## src/rtl/apu_pkg.sv

```systemverilog
// ----------------------------------------------------------------------------
// apu_pkg
// Definitions shared by the APU sound path (scheduler and tone generator):
//   - 2-bit voice codes (none / eat / hit / die)
//   - scheduler state encoding
//   - default frame lengths of each sound and of the inter-sound gap
//   - helper converting a voice code to its one-hot request bit {die,hit,eat}
// No ports (package).
// ----------------------------------------------------------------------------
package apu_pkg;

    localparam int FRAME_W_DEF    = 5;
    localparam int EAT_FRAMES_DEF = 8;
    localparam int HIT_FRAMES_DEF = 12;
    localparam int DIE_FRAMES_DEF = 30;
    localparam int GAP_FRAMES_DEF = 1;

    typedef enum logic [1:0] {
        VOICE_NONE = 2'd0,
        VOICE_EAT  = 2'd1,
        VOICE_HIT  = 2'd2,
        VOICE_DIE  = 2'd3
    } voice_e;

    typedef enum logic [1:0] {
        ST_IDLE = 2'd0,
        ST_PLAY = 2'd1,
        ST_GAP  = 2'd2
    } state_e;

    // One-hot request bit owned by a voice, in {die, hit, eat} order.
    function automatic logic [2:0] voice_mask(input voice_e v);
        logic [2:0] m;
        case (v)
            VOICE_EAT: m = 3'b001;
            VOICE_HIT: m = 3'b010;
            VOICE_DIE: m = 3'b100;
            default:   m = 3'b000;
        endcase
        return m;
    endfunction

endpackage

```

## src/rtl/apu_sound_scheduler_if.sv

```systemverilog
// ----------------------------------------------------------------------------
// apu_sound_scheduler_if
// Bundle between the trigger stage / tone generator and the sound scheduler.
//   frame_end, enable, eat_req, hit_req, die_req : towards the scheduler
//   voice_sel, voice_active, sound_start, pending: from the scheduler
// master: the side that raises requests and watches the voice.
// slave : the scheduler itself.
// ----------------------------------------------------------------------------
interface apu_sound_scheduler_if;
    logic       frame_end;
    logic       enable;
    logic       eat_req;
    logic       hit_req;
    logic       die_req;
    logic [1:0] voice_sel;
    logic       voice_active;
    logic       sound_start;
    logic [2:0] pending;

    modport master (
        output frame_end, enable, eat_req, hit_req, die_req,
        input  voice_sel, voice_active, sound_start, pending
    );

    modport slave (
        input  frame_end, enable, eat_req, hit_req, die_req,
        output voice_sel, voice_active, sound_start, pending
    );
endinterface

```

## src/rtl/sound_req_edge.sv

```systemverilog
// ----------------------------------------------------------------------------
// sound_req_edge
// 3-bit rising-edge detector for the level sound requests.
//   clk   in  system clock
//   reset in  synchronous, active-high reset
//   i_req in  level requests {die, hit, eat}
//   o_new out one cycle high per rising edge of each request
// The delayed copy keeps tracking while the scheduler is muted, so a request
// already high when sound is re-enabled does not produce an edge.
// ----------------------------------------------------------------------------
module sound_req_edge (
    input  logic       clk,
    input  logic       reset,
    input  logic [2:0] i_req,
    output logic [2:0] o_new
);
    logic [2:0] r_req_q;

    // Delayed copy of the requests for edge detection.
    always_ff @(posedge clk) begin
        if (reset) begin
            r_req_q <= 3'b000;
        end else begin
            r_req_q <= i_req;
        end
    end

    assign o_new = i_req & ~r_req_q;
endmodule

```

## src/rtl/apu_sound_scheduler.sv

```systemverilog
// ----------------------------------------------------------------------------
// apu_sound_scheduler
// Shares the single APU voice between the eat, hit and die sounds.
//   clk   in  system clock
//   reset in  synchronous, active-high reset
//   sched     apu_sound_scheduler_if.slave:
//     frame_end/enable/eat_req/hit_req/die_req in,
//     voice_sel/voice_active/sound_start/pending out (all registered)
// Request edges are queued as pending bits; the highest of (pending | new)
// wins (die > hit > eat). Each sound lasts its frame count of frame_end
// pulses after the start, followed by GAP_FRAMES silent frames.
// ----------------------------------------------------------------------------
module apu_sound_scheduler
    import apu_pkg::*;
#(
    parameter int FRAME_W    = FRAME_W_DEF,
    parameter int EAT_FRAMES = EAT_FRAMES_DEF,
    parameter int HIT_FRAMES = HIT_FRAMES_DEF,
    parameter int DIE_FRAMES = DIE_FRAMES_DEF,
    parameter int GAP_FRAMES = GAP_FRAMES_DEF
) (
    input logic                   clk,
    input logic                   reset,
    apu_sound_scheduler_if.slave  sched
);
    state_e               r_state;
    voice_e               r_voice_sel;
    logic                 r_voice_active;
    logic                 r_sound_start;
    logic [2:0]           r_pending;
    logic [FRAME_W-1:0]   r_count;

    logic [2:0]           w_req;
    logic [2:0]           w_new;
    logic [2:0]           w_cand;
    logic [2:0]           w_cur_bit;
    voice_e               w_win;
    voice_e               w_new_top;
    logic                 w_last_frame;
    logic                 w_start;

    // Highest-priority voice present in a {die, hit, eat} request vector.
    function automatic voice_e f_prio(input logic [2:0] v);
        voice_e r;
        if (v[2]) begin
            r = VOICE_DIE;
        end else if (v[1]) begin
            r = VOICE_HIT;
        end else if (v[0]) begin
            r = VOICE_EAT;
        end else begin
            r = VOICE_NONE;
        end
        return r;
    endfunction

    // Length in frames of a voice.
    function automatic logic [FRAME_W-1:0] f_frames(input voice_e v);
        logic [FRAME_W-1:0] n;
        case (v)
            VOICE_EAT: n = FRAME_W'(EAT_FRAMES);
            VOICE_HIT: n = FRAME_W'(HIT_FRAMES);
            VOICE_DIE: n = FRAME_W'(DIE_FRAMES);
            default:   n = {FRAME_W{1'b0}};
        endcase
        return n;
    endfunction

    assign w_req = {sched.die_req, sched.hit_req, sched.eat_req};

    sound_req_edge u_edge (
        .clk   (clk),
        .reset (reset),
        .i_req (w_req),
        .o_new (w_new)
    );

    assign w_cand       = r_pending | w_new;
    assign w_win        = f_prio(w_cand);
    assign w_new_top    = f_prio(w_new);
    assign w_cur_bit    = voice_mask(r_voice_sel);
    assign w_last_frame = sched.frame_end && (r_count == FRAME_W'(1));

    // Decide whether this cycle (re)starts the winner with a fresh counter.
    // Pending bits are always below the playing voice, so a preempting edge
    // is always the overall winner.
    always_comb begin
        w_start = 1'b0;
        case (r_state)
            ST_IDLE: w_start = (w_cand != 3'b000);
            ST_PLAY: w_start = (w_new_top > r_voice_sel) ||
                               (w_last_frame && (GAP_FRAMES == 0) && (w_cand != 3'b000));
            ST_GAP:  w_start = w_last_frame && (w_cand != 3'b000);
            default: w_start = 1'b0;
        endcase
    end

    // Scheduler FSM with its counter, pending queue and registered outputs.
    always_ff @(posedge clk) begin
        if (reset || !sched.enable) begin
            r_state        <= ST_IDLE;
            r_voice_sel    <= VOICE_NONE;
            r_voice_active <= 1'b0;
            r_sound_start  <= 1'b0;
            r_pending      <= 3'b000;
            r_count        <= {FRAME_W{1'b0}};
        end else if (w_start) begin
            r_state        <= ST_PLAY;
            r_voice_sel    <= w_win;
            r_voice_active <= 1'b1;
            r_sound_start  <= 1'b1;
            r_pending      <= w_cand & ~voice_mask(w_win);
            r_count        <= f_frames(w_win);
        end else begin
            r_sound_start <= 1'b0;
            r_pending     <= w_cand & ~w_cur_bit;
            case (r_state)
                ST_PLAY: begin
                    if ((w_new & w_cur_bit) != 3'b000) begin
                        // Retrigger of the playing voice.
                        r_count       <= f_frames(r_voice_sel);
                        r_sound_start <= 1'b1;
                    end else if (w_last_frame) begin
                        r_voice_sel    <= VOICE_NONE;
                        r_voice_active <= 1'b0;
                        if (GAP_FRAMES != 0) begin
                            r_state <= ST_GAP;
                            r_count <= FRAME_W'(GAP_FRAMES);
                        end else begin
                            r_state <= ST_IDLE;
                        end
                    end else if (sched.frame_end) begin
                        r_count <= r_count - FRAME_W'(1);
                    end else begin
                        r_count <= r_count;
                    end
                end
                ST_GAP: begin
                    if (w_last_frame) begin
                        r_state <= ST_IDLE;
                    end else if (sched.frame_end) begin
                        r_count <= r_count - FRAME_W'(1);
                    end else begin
                        r_count <= r_count;
                    end
                end
                default: begin
                    r_state <= ST_IDLE;
                end
            endcase
        end
    end

    assign sched.voice_sel    = r_voice_sel;
    assign sched.voice_active = r_voice_active;
    assign sched.sound_start  = r_sound_start;
    assign sched.pending      = r_pending;
endmodule
```

## src/flat_wrapper.sv

```systemverilog
// flat-port wrapper written by rule: the top's interface ports become plain ports
module apu_sound_scheduler_flat import apu_pkg::*;
#(
    parameter int FRAME_W    = FRAME_W_DEF,
    parameter int EAT_FRAMES = EAT_FRAMES_DEF,
    parameter int HIT_FRAMES = HIT_FRAMES_DEF,
    parameter int DIE_FRAMES = DIE_FRAMES_DEF,
    parameter int GAP_FRAMES = GAP_FRAMES_DEF
)
  (clk, reset, sched_frame_end, sched_enable, sched_eat_req, sched_hit_req, sched_die_req, sched_voice_sel, sched_voice_active, sched_sound_start, sched_pending);
  apu_sound_scheduler_if sched_i ();
  input logic clk;
  input logic reset;
  input wire logic [$bits(sched_i.frame_end)-1:0] sched_frame_end;
  input wire logic [$bits(sched_i.enable)-1:0] sched_enable;
  input wire logic [$bits(sched_i.eat_req)-1:0] sched_eat_req;
  input wire logic [$bits(sched_i.hit_req)-1:0] sched_hit_req;
  input wire logic [$bits(sched_i.die_req)-1:0] sched_die_req;
  output wire logic [$bits(sched_i.voice_sel)-1:0] sched_voice_sel;
  output wire logic [$bits(sched_i.voice_active)-1:0] sched_voice_active;
  output wire logic [$bits(sched_i.sound_start)-1:0] sched_sound_start;
  output wire logic [$bits(sched_i.pending)-1:0] sched_pending;
  assign sched_i.frame_end = sched_frame_end;
  assign sched_i.enable = sched_enable;
  assign sched_i.eat_req = sched_eat_req;
  assign sched_i.hit_req = sched_hit_req;
  assign sched_i.die_req = sched_die_req;
  assign sched_voice_sel = sched_i.voice_sel;
  assign sched_voice_active = sched_i.voice_active;
  assign sched_sound_start = sched_i.sound_start;
  assign sched_pending = sched_i.pending;
  apu_sound_scheduler #(.FRAME_W(FRAME_W), .EAT_FRAMES(EAT_FRAMES), .HIT_FRAMES(HIT_FRAMES), .DIE_FRAMES(DIE_FRAMES), .GAP_FRAMES(GAP_FRAMES)) u_core (.clk(clk), .reset(reset), .sched(sched_i));
endmodule
```

## config.mk

```make
export PLATFORM = ihp-sg13g2
export DESIGN_NAME = apu_sound_scheduler_flat
export DESIGN_NICKNAME = d
export VERILOG_FILES = /design/src/rtl/apu_pkg.sv /design/src/rtl/apu_sound_scheduler_if.sv /design/src/rtl/sound_req_edge.sv /design/src/rtl/apu_sound_scheduler.sv /design/src/flat_wrapper.sv
export SDC_FILE = /design/constraint.sdc
export NUM_CORES = 1
export LEC_CHECK = 0
export BUFFER_PORTS_ARGS = -buffer_cell sg13g2_buf_2
export CORE_MARGIN = 18
export CORE_UTILIZATION = 45
export CTS_BUF_LIST = sg13g2_buf_8
export DETAILED_ROUTE_END_ITERATION = 7
export PLACE_DENSITY = 0.7
export SYNTH_ARGS = -nofsm -noshare
export SYNTH_HDL_FRONTEND = slang
export SYNTH_SLANG_ARGS = --single-unit
```

## constraint.sdc

```tcl
create_clock -name clk -period 1.9 [get_ports clk]
set_input_delay 0.19 -clock clk [delete_from_list [all_inputs] [get_ports clk]]
set_output_delay 0.19 -clock clk [all_outputs]
set_load 0.005 [all_outputs]
```

## ihp-sg13g2_excerpts/config.mk

```make
# Some lines of ihp-sg13g2/config.mk
# The design's config.mk overrides what is set with ?=.
export DONT_USE_CELLS += \
sg13g2_lgcp_1 \
sg13g2_sighold \
sg13g2_slgcp_1 \
sg13g2_dfrbp_2
export IO_PLACER_V ?= Metal2
export IO_PLACER_H ?= Metal3
export MIN_ROUTING_LAYER    ?= Metal2
export MAX_ROUTING_LAYER    ?= Metal5
```

## ihp-sg13g2_excerpts/tech.lef

```lef
# Some lines of ihp-sg13g2/lef/sg13g2_tech.lef
LAYER Metal1
  TYPE ROUTING ;
  DIRECTION HORIZONTAL ;
  PITCH 0.42 ;
  WIDTH 0.16 ;
END Metal1
LAYER Metal2
  TYPE ROUTING ;
  DIRECTION VERTICAL ;
  PITCH 0.48 ;
  WIDTH 0.20 ;
END Metal2
LAYER Metal3
  TYPE ROUTING ;
  DIRECTION HORIZONTAL ;
  PITCH 0.42 ;
  WIDTH 0.20 ;
END Metal3
LAYER Metal4
  TYPE ROUTING ;
  DIRECTION VERTICAL ;
  PITCH 0.48 ;
  WIDTH 0.20 ;
END Metal4
LAYER Metal5
  TYPE ROUTING ;
  DIRECTION HORIZONTAL ;
  PITCH 0.42 ;
  WIDTH 0.20 ;
END Metal5
# Some lines of ihp-sg13g2/lef/sg13g2_stdcell.lef
SITE CoreSite
  CLASS CORE ;
  SIZE 0.48 BY 3.78 ;
END CoreSite
```

## ihp-sg13g2_excerpts/setRC.tcl

```tcl
# Some lines of ihp-sg13g2/setRC.tcl
# kohm/um and pF/um, for estimates until the routed wires are extracted.
set_layer_rc -layer Metal2 -resistance 2.53519E-03 -capacitance 1.69121E-04
set_layer_rc -layer Metal3 -resistance 1.54329E-03 -capacitance 1.82832E-04
set_layer_rc -layer Metal4 -resistance 6.31424E-04 -capacitance 1.66454E-04
set_layer_rc -layer Metal5 -resistance 6.84051E-04 -capacitance 8.57431E-05
set_wire_rc -signal -resistance 2.07259E-03 -capacitance 1.73072E-04
set_wire_rc -clock -resistance 2.48603E-03 -capacitance 1.44812E-04
```

## ihp-sg13g2_excerpts/cells.lib

```liberty
/* Parts of the Liberty data used for synthesis and timing (excerpt, values as in the source).
   Cells: for some kinds of gate, the type with the most total area after synthesis of the first
   run. It also covers part of the worst setup path after layout of the first run. Some of that
   path's arcs have their delay table, with only the index points near the path's slews and loads.
   Where several tables fit an arc's edges, the slowest sets its delay; tables that set no delay on
   this path are left out. Other cells, attributes and tables are omitted. */
/* ihp-sg13g2/lib/sg13g2_stdcell_typ_1p20V_25C.lib */
library (sg13g2_stdcell_typ_1p20V_25C) {
  delay_model : table_lookup;
  capacitive_load_unit (1,pf);
  leakage_power_unit : "1pW";
  time_unit : "1ns";
  voltage_unit : "1V";
  nom_temperature : 25;
  nom_voltage : 1.2;
  operating_conditions (sg13g2_stdcell_typ_1p20V_25C) {
    process : 1;
    temperature : 25;
    voltage : 1.2;
  }
  lu_table_template (TIMING_DELAY_7x7ds1) {
    variable_1 : input_net_transition;
    variable_2 : total_output_net_capacitance;
  }
  cell (sg13g2_a21oi_1) {
    area : 9.072;
    cell_leakage_power : 114.477;
    pin (Y) {
      direction : "output";
      function : "!((A1*A2)+B1)";
      timing () {
        related_pin : "A1";
        timing_sense : negative_unate;
        timing_type : combinational;
        cell_rise (TIMING_DELAY_7x7ds1) {
          index_1 ("0.0186, 0.0966");
          index_2 ("0.001, 0.0234, 0.039");
          values ( \
            "0.0469102, 0.178703, 0.268736", \
            "0.0726478, 0.211162, 0.301619" \
          );
        }
      }
    }
    pin (A1) {
      direction : "input";
      capacitance : 0.00301392;
    }
    pin (A2) {
      direction : "input";
      capacitance : 0.00304949;
    }
    pin (B1) {
      direction : "input";
      capacitance : 0.00287829;
    }
  }
  cell (sg13g2_a221oi_1) {
    area : 14.5152;
    pin (Y) {
      direction : "output";
      function : "!((A1*A2)+(B1*B2)+C1)";
      timing () {
        related_pin : "A2";
        timing_sense : negative_unate;
        timing_type : combinational;
        when : "(A1 * B1 * !B2 * !C1)";
        cell_rise (TIMING_DELAY_7x7ds1) {
          index_1 ("0.0186, 0.0966");
          index_2 ("0.001, 0.0234");
          values ( \
            "0.118621, 0.318279", \
            "0.148888, 0.349803" \
          );
        }
      }
    }
    pin (A1) {
      direction : "input";
      capacitance : 0.00296655;
    }
    pin (A2) {
      direction : "input";
      capacitance : 0.00300247;
    }
    pin (B1) {
      direction : "input";
      capacitance : 0.00292453;
    }
    pin (B2) {
      direction : "input";
      capacitance : 0.00302059;
    }
    pin (C1) {
      direction : "input";
      capacitance : 0.0028559;
    }
  }
  cell (sg13g2_buf_1) {
    area : 7.2576;
    pin (X) {
      direction : "output";
      function : "A";
      timing () {
        related_pin : "A";
        timing_sense : positive_unate;
        timing_type : combinational;
        cell_fall (TIMING_DELAY_7x7ds1) {
          index_1 ("0.0186, 0.0966");
          index_2 ("0.001, 0.0234, 0.039");
          values ( \
            "0.0526983, 0.107891, 0.142774", \
            "0.0854813, 0.142136, 0.177085" \
          );
        }
      }
    }
    pin (A) {
      direction : "input";
      capacitance : 0.00226339;
    }
  }
  cell (sg13g2_dfrbpq_1) {
    area : 48.9888;
    cell_leakage_power : 510.516;
    pin (Q) {
      direction : "output";
      function : "IQ";
      timing () {
        related_pin : "CLK";
        timing_sense : non_unate;
        timing_type : rising_edge;
        cell_fall (TIMING_DELAY_7x7ds1) {
          index_1 ("0.0186, 0.0966, 0.174");
          index_2 ("0.0234, 0.039");
          values ( \
            "0.209118, 0.243731", \
            "0.246853, 0.281603", \
            "0.272107, 0.306819" \
          );
        }
      }
    }
    pin (CLK) {
      direction : "input";
      capacitance : 0.00276968;
    }
    pin (D) {
      direction : "input";
      capacitance : 0.00141962;
    }
    pin (RESET_B) {
      direction : "input";
      capacitance : 0.00508666;
    }
    ff (IQ,IQN) {
      clear : "RESET_B'";
      clocked_on : "CLK";
      next_state : "D";
    }
  }
  cell (sg13g2_nand2_1) {
    area : 7.2576;
    cell_leakage_power : 81.2456;
    pin (Y) {
      direction : "output";
      function : "!(A*B)";
    }
    pin (A) {
      direction : "input";
      capacitance : 0.00288593;
    }
    pin (B) {
      direction : "input";
      capacitance : 0.00297812;
    }
  }
  cell (sg13g2_nand2b_2) {
    area : 14.5152;
    pin (Y) {
      direction : "output";
      function : "!(!A_N*B)";
      timing () {
        related_pin : "B";
        timing_sense : negative_unate;
        timing_type : combinational;
        cell_fall (TIMING_DELAY_7x7ds1) {
          index_1 ("0.0186, 0.0966, 0.174, 0.3294");
          index_2 ("0.001, 0.0468, 0.078");
          values ( \
            "0.0274965, 0.129096, 0.195818", \
            "0.0485484, 0.170376, 0.237851", \
            "0.0602434, 0.206255, 0.277839", \
            "0.0761152, 0.262702, 0.346226" \
          );
        }
      }
    }
    pin (A_N) {
      direction : "input";
      capacitance : 0.00219968;
    }
    pin (B) {
      direction : "input";
      capacitance : 0.00561566;
    }
  }
  cell (sg13g2_nor2_2) {
    area : 10.8864;
    pin (Y) {
      direction : "output";
      function : "!(A+B)";
      timing () {
        related_pin : "B";
        timing_sense : negative_unate;
        timing_type : combinational;
        cell_fall (TIMING_DELAY_7x7ds1) {
          index_1 ("0.0966, 0.174, 0.3294");
          index_2 ("0.001, 0.0234");
          values ( \
            "0.0386333, 0.0870498", \
            "0.0485818, 0.112864", \
            "0.060578, 0.150354" \
          );
        }
      }
    }
    pin (A) {
      direction : "input";
      capacitance : 0.00580332;
    }
    pin (B) {
      direction : "input";
      capacitance : 0.00560432;
    }
  }
  cell (sg13g2_nor2b_1) {
    area : 9.072;
    cell_leakage_power : 130.258;
    pin (Y) {
      direction : "output";
      function : "!(A+!B_N)";
    }
    pin (A) {
      direction : "input";
      capacitance : 0.00292348;
    }
    pin (B_N) {
      direction : "input";
      capacitance : 0.00226593;
    }
  }
  cell (sg13g2_o21ai_1) {
    area : 9.072;
    cell_leakage_power : 126.64;
    pin (Y) {
      direction : "output";
      function : "!((A1+A2)*B1)";
    }
    pin (A1) {
      direction : "input";
      capacitance : 0.00337155;
    }
    pin (A2) {
      direction : "input";
      capacitance : 0.0033406;
    }
    pin (B1) {
      direction : "input";
      capacitance : 0.00320963;
    }
  }
}
```

* Cells and area after synthesis of the first run, for the excerpt's cell types
** Cells by type
- dfrbpq_1 :: count 17, area of all instances 832.8 um^2
- a21oi_1 :: count 13, area of all instances 117.9 um^2
- o21ai_1 :: count 11, area of all instances 99.8 um^2
- nand2_1 :: count 9, area of all instances 65.3 um^2
- nor2b_1 :: count 7, area of all instances 63.5 um^2
- a221oi_1 :: count 3, area of all instances 43.5 um^2
- nor2_2 :: count 2, area of all instances 21.8 um^2
- buf_1 :: count 2, area of all instances 14.5 um^2
- nand2b_2 :: count 1, area of all instances 14.5 um^2
- other types (22) :: count 60, area of all instances 669.4 um^2
- total :: count 125, area of all instances 1943.1 um^2

* Cell delays on the worst setup path of the routed design of the first run
Loads are pin plus wire capacitance. Wire resistance can move a delay away from a plain table lookup.
** Start of the path
- Path type :: register to register
- Launch clock arrival :: 0.1371 ns
** Arc by arc
- dfrbpq_1 :: pins CLK -> Q, transitions rise -> fall, input wire delay 0.0000 ns, input transition 0.0247 ns, fanout 8, output load 0.0379 pF, arc delay 0.2438 ns, arrival at the output 0.3810 ns
- nor4_2 :: pins A -> Y, transitions fall -> rise, input wire delay 0.0008 ns, input transition 0.1214 ns, fanout 2, output load 0.0136 pF, arc delay 0.2181 ns, arrival at the output 0.5998 ns
- nand2b_2 :: pins B -> Y, transitions rise -> fall, input wire delay 0.0002 ns, input transition 0.1724 ns, fanout 4, output load 0.0171 pF, arc delay 0.1109 ns, arrival at the output 0.7109 ns
- a221oi_1 :: pins A2 -> Y, transitions fall -> rise, input wire delay 0.0001 ns, input transition 0.0848 ns, fanout 4, output load 0.0197 pF, arc delay 0.3117 ns, arrival at the output 1.0228 ns
- nor2_2 :: pins B -> Y, transitions rise -> fall, input wire delay 0.0002 ns, input transition 0.3013 ns, fanout 4, output load 0.0192 pF, arc delay 0.1273 ns, arrival at the output 1.1503 ns
- buf_1 :: pins A -> X, transitions fall -> fall, input wire delay 0.0002 ns, input transition 0.0953 ns, fanout 7, output load 0.0297 pF, arc delay 0.1555 ns, arrival at the output 1.3060 ns
- a21o_1 :: pins B1 -> X, transitions fall -> fall, input wire delay 0.0003 ns, input transition 0.0980 ns, fanout 2, output load 0.0106 pF, arc delay 0.1506 ns, arrival at the output 1.4570 ns
- a21oi_1 :: pins A1 -> Y, transitions fall -> rise, input wire delay 0.0001 ns, input transition 0.0490 ns, fanout 1, output load 0.0050 pF, arc delay 0.0811 ns, arrival at the output 1.5382 ns
** At the end point
- Data arrival time :: 1.5382 ns
- Data required time :: 1.9079 ns
- Slack :: 0.3696 ns

==> results of run 1 <==
[through the flow]
stage,area [sq um],cells
detailed placement,2160,154
global route,2300,162
global placement,2160,154
CTS,2300,162
floorplan,2060,141
finish,2300,162
[cell type report]
| type | instances | area [sq um] |
|---|---|---|
| Fill cell | 248 | 1900 |
| Multi-Input combinational cell | 98 | 1030 |
| Sequential cell | 17 | 833 |
| Timing Repair Buffer | 17 | 147 |
| Tie cell | 17 | 123 |
| Clock buffer | 5 | 118 |
| Inverter | 5 | 27.2 |
| Clock inverter | 3 | 16.3 |
[cells by family after synthesis]
family	count (synthesis)	synth area share [%]
compound gates	34	17.7
buf+inv	9	3.64
flops	17	42.9
mux	1	0.934
other cells	1	0.374
simple gates	63	34.5
[power by group]
part           switching (W)  internal, W
clock network       0.000100     0.000198
logic              0.0000694    0.0000521
registers          0.0000148     0.000511
[worst reg2reg max path, stage delays in order, from the launching register on]
cell	delay (ns)
dfrbpq_1	0.24
nor4_2	0.22
nand2b_2	0.11
a221oi_1	0.31
nor2_2	0.13
buf_1	0.16
a21o_1	0.15
a21oi_1	0.08
[cells in the mapped netlist, types with 2 or more instances]
master    number  area (sq um)
or4_1          4          58.1
and2_1         2          18.1
nor2_1         4          29.0
a21oi_1       13           118
nand2b_1       5          45.4
o21ai_1       11          99.8
nor2b_2        3          38.1
a221oi_1       3          43.5
buf_1          2          14.5
nand3_1        6          54.4
a22oi_1        3          32.5
or3_2          3          43.5
nor2b_1        7          63.5
nor4_1         2          21.8
nand2_1        9          65.3
buf_4          2          29.0
inv_1          5          27.2
nor2_2         2          21.8
nor4_2         2          43.5
a21o_1         4          50.8
dfrbpq_1      17           833
nor3_1         2          18.1
nand4_1        4          43.5
or3_1          3          38.1
[sequential cells by signal, indices dropped and copies added, names as in the netlist]
| register | cells |
|---|---|
| u_core.u_edge.r_req_q | 3 |
| u_core.r_state | 2 |
| u_core.sched.sound_start | 1 |
| u_core.r_count | 5 |
| u_core.sched.pending | 3 |
| u_core.sched.voice_sel | 2 |
| u_core.sched.voice_active | 1 |
[routing by layer]
| metal | part of all wire, % | global-route usage [%] | vias to the layer above |
|---|---|---|---|
| Metal1 | - | - | 527 |
| Metal2 | 56 | 14.6 | 468 |
| Metal3 | 40 | 7.43 | 30 |
| Metal4 | 4.6 | 0 | 0 |
| Metal5 | 0 | 0 | - |
[cell usage in the layout (no fill, tap or decap), drive strengths merged]
master and instances:
and4 1, a21oi 13, mux2 1, and2 2, dfrbpq 17, tiehi 17, or3 6, nor2b 10
or2 1, nand4 4, nor3 2, o21ai 11, nor4 4, a22oi 3, a21o 4, nand3 6
buf 22, nand2 9, a221oi 3, nand3b 1, nor2 6, nand2b 6, inv 8, or4 5
[worst paths after layout]
kind | startpoint | end | slack, ns | cells after the start
worst max-delay path | u_core.r_count[1] | u_core.sched.pending[1] | 0.37 | 7
worst min-delay path | reset | u_core.u_edge.r_req_q[0] | 0.19 | 2
worst min register to register | u_core.sched.voice_active | u_core.sched.voice_active | 0.30 | 2
worst max register to register | u_core.r_count[1] | u_core.sched.pending[1] | 0.37 | 7
==> metrics.md, run 1 <==
| Metric | Value |
|---|---|
| RSZ-0062 raised after global routing | `no` |
| Wl on Metal2 | `1970 um` |
| Crit Path Max Fanout | `8` |
| Cts bufs inserted | `5` |
| Total GRT Usage | `5.26%` |
| Vias | `1025` |
| GRT Residual Overflow | `0` |
| Power Density | `412 nW/um^2` |
| ANT nets after route | `0` |
| Nets | `168` |
| DR WL Metal4 | `162 um` |
| Synthesized flop and latch total | `17` |
| Worst path top cell family by delay | `compound AO/OA/AOI/OAI gates` |
| Worst setup SP type | `flip-flop` |
| DPL Wire Length | `2780 um` |
| DR vias/cell | `between 6 and 7` |
| Drt first-iter violations | `between 100 and 150` |
| Core Util, Final | `between 50% and 60%` |
| CTS Sinks | `17` |
| Initial Util | `46.3%` |
| Worst-Margin Slew | `0.328 ns` |
| Clock network latency to the later pin of the worst-skew pair | `roughly 0.14 ns` |
| Die span in x | `102 um` |
| Clock slew at reported path FFs | `roughly 0.030 ns` |
| CTS root buf | `buf_8` |
| Vias in the first global route | `969` |
| Synth warn | `1` |
| Avg Cell Area, Syn | `15.5 sq um` |
| Antenna diodes | `0` |
| Drt total wl | `about 3500 um` |
| Largest net degree at the start of global routing | `9` |
| Core area | `4190 sq um` |
| Critical path capture point type | `flip-flop` |
| Metal3 WL post-DR | `1410 um` |
| Static leakage | `~130 nW` |
| Slowest cell on crit path | `a221oi_1` |
| Rows | `17` |
| Share of cells above drive strength 1 | `18.5%` |
| Worst vdd ir | `2500 uV` |
| Worst Hold Class | `in -> reg` |
| Commonest register cell after synthesis | `dfrbpq_1` |
| Fin crit period | `1.53 ns` |
| Cells after synthesis | `125` |
| Status | `finished clean` |
| Placer's final routability congestion estimate | `0.471` |
| Final Hold Fails | `0` |
| Max-fanout violation count | `0` |
| Postcts setup bufs | `0` |
| Maxcap violations | `0` |
| Buf+Inv Stages, Crit Path | `1` |
| Period utilization | `roughly four fifths` |
| Cts hold-fix bufs | `0` |
| Max stage delay on crit path | `0.31 ns` |
| Slew headroom | `a little under 90%` |
| Minimum hold slack | `0.192 ns` |
| Pwr Total | `0.000946 W` |
| WP data arrival | `1.54 ns` |
| Post-Syn Area | `1940 sq um` |
| Post-CTS sizing | `0` |
| Final Skew | `0.00230 ns` |
| Cell Chain, Critical Path | `nor4_2 > nand2b_2 > a221oi_1 > nor2_2 > buf_1 > a21o_1 > a21oi_1` |
| Clock buffer depth | `2` |
| Drt wl/cell | `roughly 22 um` |
| Pre-CTS WS | `0.377 ns` |
| WP data required | `1.91 ns` |
| Post-synthesis sequential area ratio | `42.9%` |
| Crit path kind | `reg -> reg` |
| Area grow syn2layout | `18.2%` |
| Post-route DRC | `0` |
| Slew Limit Fails | `0` |
| Finish-stage setup viols | `0` |
| Count of different cell masters after synthesis | `31` |
| Die area | `10300 sq um` |
| First-pass iteration count of the detailed router | `4` |
| Number of H-tree levels | `2` |
| First-pass GRT wire length | `5940 um` |
| Top Ports | `14` |
| Port buffer count | `13` |
| Setup_tns | `0 ns` |
| Fmax | `653 MHz` |
| CTS tree | `done` |
| # Taps | `0` |
| PnR worst setup slack | `0.370 ns` |
| Initial antenna violation count | `0` |
| Vert. Die Dim | `around 100 um` |
Note: power is estimated with default switching activity, not from simulation.
==> inputs of run 2 (changes only) <==
--- a/config.mk
+++ b/config.mk
@@ -10,7 +10,7 @@
 export CORE_UTILIZATION = 45
 export CTS_BUF_LIST = sg13g2_buf_8
 export DETAILED_ROUTE_END_ITERATION = 7
-export PLACE_DENSITY = 0.7
+export PLACE_DENSITY = 0.73
 export SYNTH_ARGS = -nofsm -noshare
 export SYNTH_HDL_FRONTEND = slang
 export SYNTH_SLANG_ARGS = --single-unit
==> constraint.sdc (replaced) <==
create_clock -name clk -period 1.4 [get_ports clk]
set_input_delay 0.14 -clock clk [delete_from_list [all_inputs] [get_ports clk]]
set_output_delay 0.14 -clock clk [all_outputs]
set_load 0.005 [all_outputs]
==> metrics.md, run 2 (synthesis gave the netlist of run 1 again) <==
| Metric | Value |
|---|---|
| WP data arrival | `1.33 ns` |
| Power Density | `547 nW/um^2` |
| Drt first-iter violations | `172` |
| Drt wl/cell | `20.9 um` |
| Worst vdd ir | `5830 uV` |
| Static leakage | `123 nW` |
| CTS tree | `done` |
| Finish-stage setup viols | `0` |
| Non-filler instance count after layout | `171` |
| Sequential Power Share | `55.2%` |
| Vias | `1031` |
| ANT nets after route | `0` |
| Antenna diodes | `0` |
| Initial Util | `46.3%` |
| Drt total wl | `3580 um` |
| Nets | `177` |
| Largest net degree at the start of global routing | `9` |
| Slew Limit Fails | `0` |
| Placer's final routability congestion estimate | `0.461` |
| Final Hold Fails | `0` |
| Cts hold-fix bufs | `0` |
| Port buffer count | `13` |
| Clock buffer depth | `2` |
| Crit Path Max Fanout | `6` |
| Core area | `4190 sq um` |
| Number of H-tree levels | `2` |
| Maxcap violations | `0` |
| Buf+Inv Stages, Crit Path | `1` |
| Int Power | `0.00104 W` |
| Clock slew at reported path FFs | `0.02 ns` |
| DR vias/cell | `approximately 6` |
| Period utilization | `between 90% and 100%` |
| Fill count | `244` |
| Initial antenna violation count | `0` |
| Post-route DRC | `0` |
| Vias in the first global route | `1005` |
| Status | `finished clean` |
| Slew headroom | `between 80 and 90%` |
| Top reg by flops | `u_core.r_count` |
| Sw frac | `19.6%` |
| GRT Residual Overflow | `0` |
| Combinational share of power | `between 10% and 20%` |
| Fmax | `762 MHz` |
| Crit path kind | `reg -> reg` |
| Cell Chain, Critical Path | `nor4_2 > nand2b_2 > a221oi_1 > buf_2 > or3_2 > nand4_1 > nand4_1` |
| # Taps | `0` |
| DPL Wire Length | `between 2000 and 3000 um` |
| Slowest cell on crit path | `dfrbpq_1` |
| Worst path top cell family by delay | `simple AND/OR/NAND/NOR gates` |
| WP data required | `1.42 ns` |
| Most frequent cells in the layout | `dfrbpq_1 (17), tiehi (17), buf_2 (14)` |
| Final Skew | `0.000621 ns` |
| CTS root buf | `buf_8` |
| Top Ports | `14` |
| Psw | `0.000253 W` |
| Pwr Total | `0.00129 W` |
| Total GRT Usage | `5.27%` |
| Clock network latency to the later pin of the worst-skew pair | `roughly 0.14 ns` |
| Rows | `17` |
| Max-fanout violation count | `0` |
| First-pass GRT wire length | `5990 um` |
| Clock power share | `between 30% and 40%` |
| Worst setup SP type | `flip-flop` |
| Area grow syn2layout | `21.7%` |
| Cts bufs inserted | `5` |
| Die area | `10300 sq um` |
| Placed insts | `~160` |
| First-pass iteration count of the detailed router | `4` |
| Minimum hold slack | `roughly 0.14 ns` |
| Worst-Margin Slew | `0.261 ns` |
| Critical path capture point type | `flip-flop` |
| Cell repeated most along the worst path | `nand4_1` |
| CTS Sinks | `17` |
| Share of cells above drive strength 1 | `18.1%` |
| Die span in x | `102 um` |
| Worst Hold Class | `in -> reg` |
| Number of flip-flops in the largest register | `5` |
| Max stage delay on crit path | `approximately 0.22 ns` |
| Fin crit period | `1.31 ns` |
| Vert. Die Dim | `102 um` |
[run 2: cell count changes in the layout (fill, tap and decap cells not counted)]
cell,before,now
buf_1,4,12
buf_2,13,14
[run 2: layout make-up]
class	instances	area [sq um]	share of cell area, %
clock buffer	5	118	4.99
clock inverter	3	16.3	0.691
inverter	5	27.2	1.15
multi-input combinational	98	1030	43.7
sequential	17	833	35.2
tie	17	123	5.22
timing repair buffer	26	214	9.06
[run 2: what timing repair did]
action / in CTS / in global routing
setup endpoints to repair: 4 / 12
hold endpoints to repair: 0 / 0
resized for setup: 0 / 0
pin swaps: 1 / 2
setup buffers: 0 / 5
[run 2: power groups by stage]
stage | registers, W | clock network, W | logic [W]
after floorplan | 0.000713 | 0 | 0.000123
after global placement | 0.000717 | 0 | 0.000162
after detailed placement | 0.000719 | 0 | 0.000165
after CTS | 0.000713 | 0.000414 | 0.000166
after global routing | 0.000716 | 0.000436 | 0.000196
final | 0.000713 | 0.000405 | 0.000175
[run 2: final timing paths]
check,slack (ns),endpoint,depth (start not counted),from
worst min-delay path,0.14,u_core.u_edge.r_req_q[2],2,reset
worst max register to register,0.09,u_core.r_count[4],7,u_core.r_count[2]
worst min register to register,0.30,u_core.sched.voice_active,2,u_core.sched.voice_active
worst max-delay path,0.09,u_core.r_count[4],7,u_core.r_count[2]
[run 2: metrics by stage]
stage / setup TNS, ns / instance area (sq um) / util (%) / worst slack (ns)
2_1_floorplan: 0 / 2060 / - / 0.197
3_3_place_gp: 0 / 2190 / 52.2 / 0.0356
3_5_place_dp: 0 / 2190 / 52.2 / 0.00509
4_1_cts: 0 / 2330 / 55.4 / 0.00137
5_1_grt: -0.00798 / 2360 / 56.4 / -0.00677
6_report: 0 / 2360 / 56.4 / 0.0875
[run 2: metal layers]
metal | track usage (%) | wire length, um | part of all wire [%]
Metal2 | 14.7 | 2000 | 56
Metal3 | 7.26 | 1390 | 39
Metal4 | 0.235 | 187 | 5.2
Metal5 | 0 | 0 | 0
==> inputs of run 3 (changes only) <==
--- a/config.mk
+++ b/config.mk
@@ -10,6 +10,7 @@
 export CORE_UTILIZATION = 45
 export CTS_BUF_LIST = sg13g2_buf_8
 export DETAILED_ROUTE_END_ITERATION = 7
+export MAX_ROUTING_LAYER = Metal4
 export PLACE_DENSITY = 0.73
 export SYNTH_ARGS = -nofsm -noshare
 export SYNTH_HDL_FRONTEND = slang
==> metrics.md, run 3 (synthesis gave the netlist of run 1 again) <==
| Metric | Value |
|---|---|
| Cts bufs inserted | `5` |
| Maxcap violations | `0` |
| Max-fanout violation count | `0` |
| Fmax | `760 MHz` |
| Status | `finished clean` |
| Clock buffer depth | `2` |
| Placer's final routability congestion estimate | `0.568` |
| Vert. Die Dim | `approximately 100 um` |
| Worst vdd ir | `between 5000 and 6000 uV` |
| Static leakage | `around 120 nW` |
| Critical path capture point type | `flip-flop` |
| Clock slew at reported path FFs | `0.02 ns` |
| First-pass GRT wire length | `6000 um` |
| # Taps | `0` |
| Drt first-iter violations | `160` |
| Total GRT Usage | `7.40%` |
| Final Hold Fails | `0` |
| Clock network latency to the later pin of the worst-skew pair | `between 0.1 and 0.15 ns` |
| Most frequent cells in the layout | `dfrbpq_1 (17), tiehi (17), buf_2 (14)` |
| Nets | `about 180` |
| Core Util, Final | `56.4%` |
| Crit path kind | `reg -> reg` |
| Metal3 WL post-DR | `1410 um` |
| CTS root buf | `buf_8` |
| WP data arrival | `1.33 ns` |
| Fin crit period | `approximately 1.3 ns` |
| Period utilization | `a little over nine tenths` |
| Top reg by flops | `u_core.r_count` |
| Crit Path Max Fanout | `6` |
| Worst setup SP type | `flip-flop` |
| Pre-CTS WS | `a little over 0.005 ns` |
| ANT nets after route | `0` |
| Slew headroom | `89.8%` |
| DR vias/cell | `6.15` |
| Drt total wl | `3590 um` |
| Finish-stage setup viols | `0` |
| CTS tree | `done` |
| Die span in x | `a little over 100 um` |
| Vias in the first global route | `1010` |
| CTS Sinks | `17` |
| CP Launch Point | `u_core.r_count[2]` |
| Final Skew | `0.000769 ns` |
| Sequential Power Share | `55.2%` |
| Drt wl/cell | `21.0 um` |
| Number of H-tree levels | `2` |
| Combinational share of power | `between 10 and 15%` |
| Top Ports | `14` |
| Core area | `between 4000 and 5000 sq um` |
| Antenna diodes | `0` |
| DPL Wire Length | `2740 um` |
| Slowest cell on crit path | `dfrbpq_1` |
| Initial Util | `46.3%` |
| Wl on Metal2 | `1950 um` |
| Vias | `1052` |
| Initial antenna violation count | `0` |
| PnR worst setup slack | `0.0847 ns` |
| Die area | `10300 sq um` |
| Max stage delay on crit path | `0.22 ns` |
| Hold_sp | `reset` |
| First-pass iteration count of the detailed router | `4` |
| Post-CTS sizing | `0` |
| Power Density | `547 nW/um^2` |
| GRT Residual Overflow | `0` |
| Psw | `0.000253 W` |
| Clock power share | `a little under a third` |
| Worst r2r src | `u_core.r_count[2]` |
| Cell repeated most along the worst path | `nand4_1` |
| Port buffer count | `13` |
| Slew Limit Fails | `0` |
| Fill count | `about 240` |
| Area grow syn2layout | `21.7%` |
| WP data required | `1.42 ns` |
| Post-route DRC | `0` |
| Int Power | `between 0.001 and 0.0015 W` |
| Cell Chain, Critical Path | `nor4_2 > nand2b_2 > a221oi_1 > buf_2 > or3_2 > nand4_1 > nand4_1` |
| Minimum hold slack | `0.144 ns` |
| Share of cells above drive strength 1 | `18.1%` |
| Cts hold-fix bufs | `0` |
| Setup_tns | `0 ns` |
| Number of flip-flops in the largest register | `5` |
| Worst-Margin Slew | `0.256 ns` |
| Rows | `17` |
| Sw frac | `roughly a fifth` |
| Reg area | `833 sq um` |
| Multi-input logic area | `1030 sq um` |
| Largest net degree at the start of global routing | `9` |
| Worst Hold Class | `in -> reg` |
| DR WL Metal4 | `roughly 240 um` |
==> run 3: cell counts in the layout (fill, tap and decap cells not counted) <==
No cell type changed its count.
==> run 3: final timing paths <==
check | endpoint | slack [ns] | cells past startpoint
worst max-delay path | u_core.r_count[4] | 0.08 | 7
worst min-delay path | u_core.u_edge.r_req_q[2] | 0.14 | 2
worst max register to register | u_core.r_count[4] | 0.08 | 7
worst min register to register | u_core.sched.voice_active | 0.30 | 2
==> run 3: routing by layer <==
| layer | share of wire [%] | global-route usage [%] | vias up |
|---|---|---|---|
| Metal1 | - | - | 546 |
| Metal2 | 54 | 14.9 | 460 |
| Metal3 | 39 | 7.16 | 46 |
| Metal4 | 6.6 | 0.235 | 0 |
| Metal5 | 0 | - | - |
==> run 3: worst max-delay path: cells and delay by family (launching register included) <==
family	cells	cell delay, ns
compound gates	1	0.22
flops	1	0.22
simple gates	5	0.61
buf+inv	1	0.14
==> run 3: what timing repair did <==
action	CTS	global route
setup endpoints to repair	4	12
setup buffers	0	5
pin swaps	1	2
==> run 3: cell type report <==
type	count	share of cell area [%]
repair buffers	26	9.06
tie cells	17	5.22
inverters	5	1.15
flip-flops and latches	17	35.2
clock inverters	3	0.691
clock buffers	5	4.99
multi-input cells	98	43.7
==> run 3: through the flow <==
step	std cells	power (W)	instance area [sq um]
after global routing	171	0.00135	2360
after global placement	158	0.000880	2190
after floorplan	141	0.000836	2060
final	171	0.00129	2360
after CTS	166	0.00129	2330
after detailed placement	158	0.000883	2190
==> run 3: power groups by stage <==
stage          Sequential [W]  Combinational (W)  Clock [W]
6_report             0.000714           0.000174   0.000405
5_1_grt              0.000716           0.000197   0.000436
4_1_cts              0.000713           0.000166   0.000414
3_5_place_dp         0.000719           0.000165          0
3_3_place_gp         0.000717           0.000162          0
2_1_floorplan        0.000713           0.000123          0
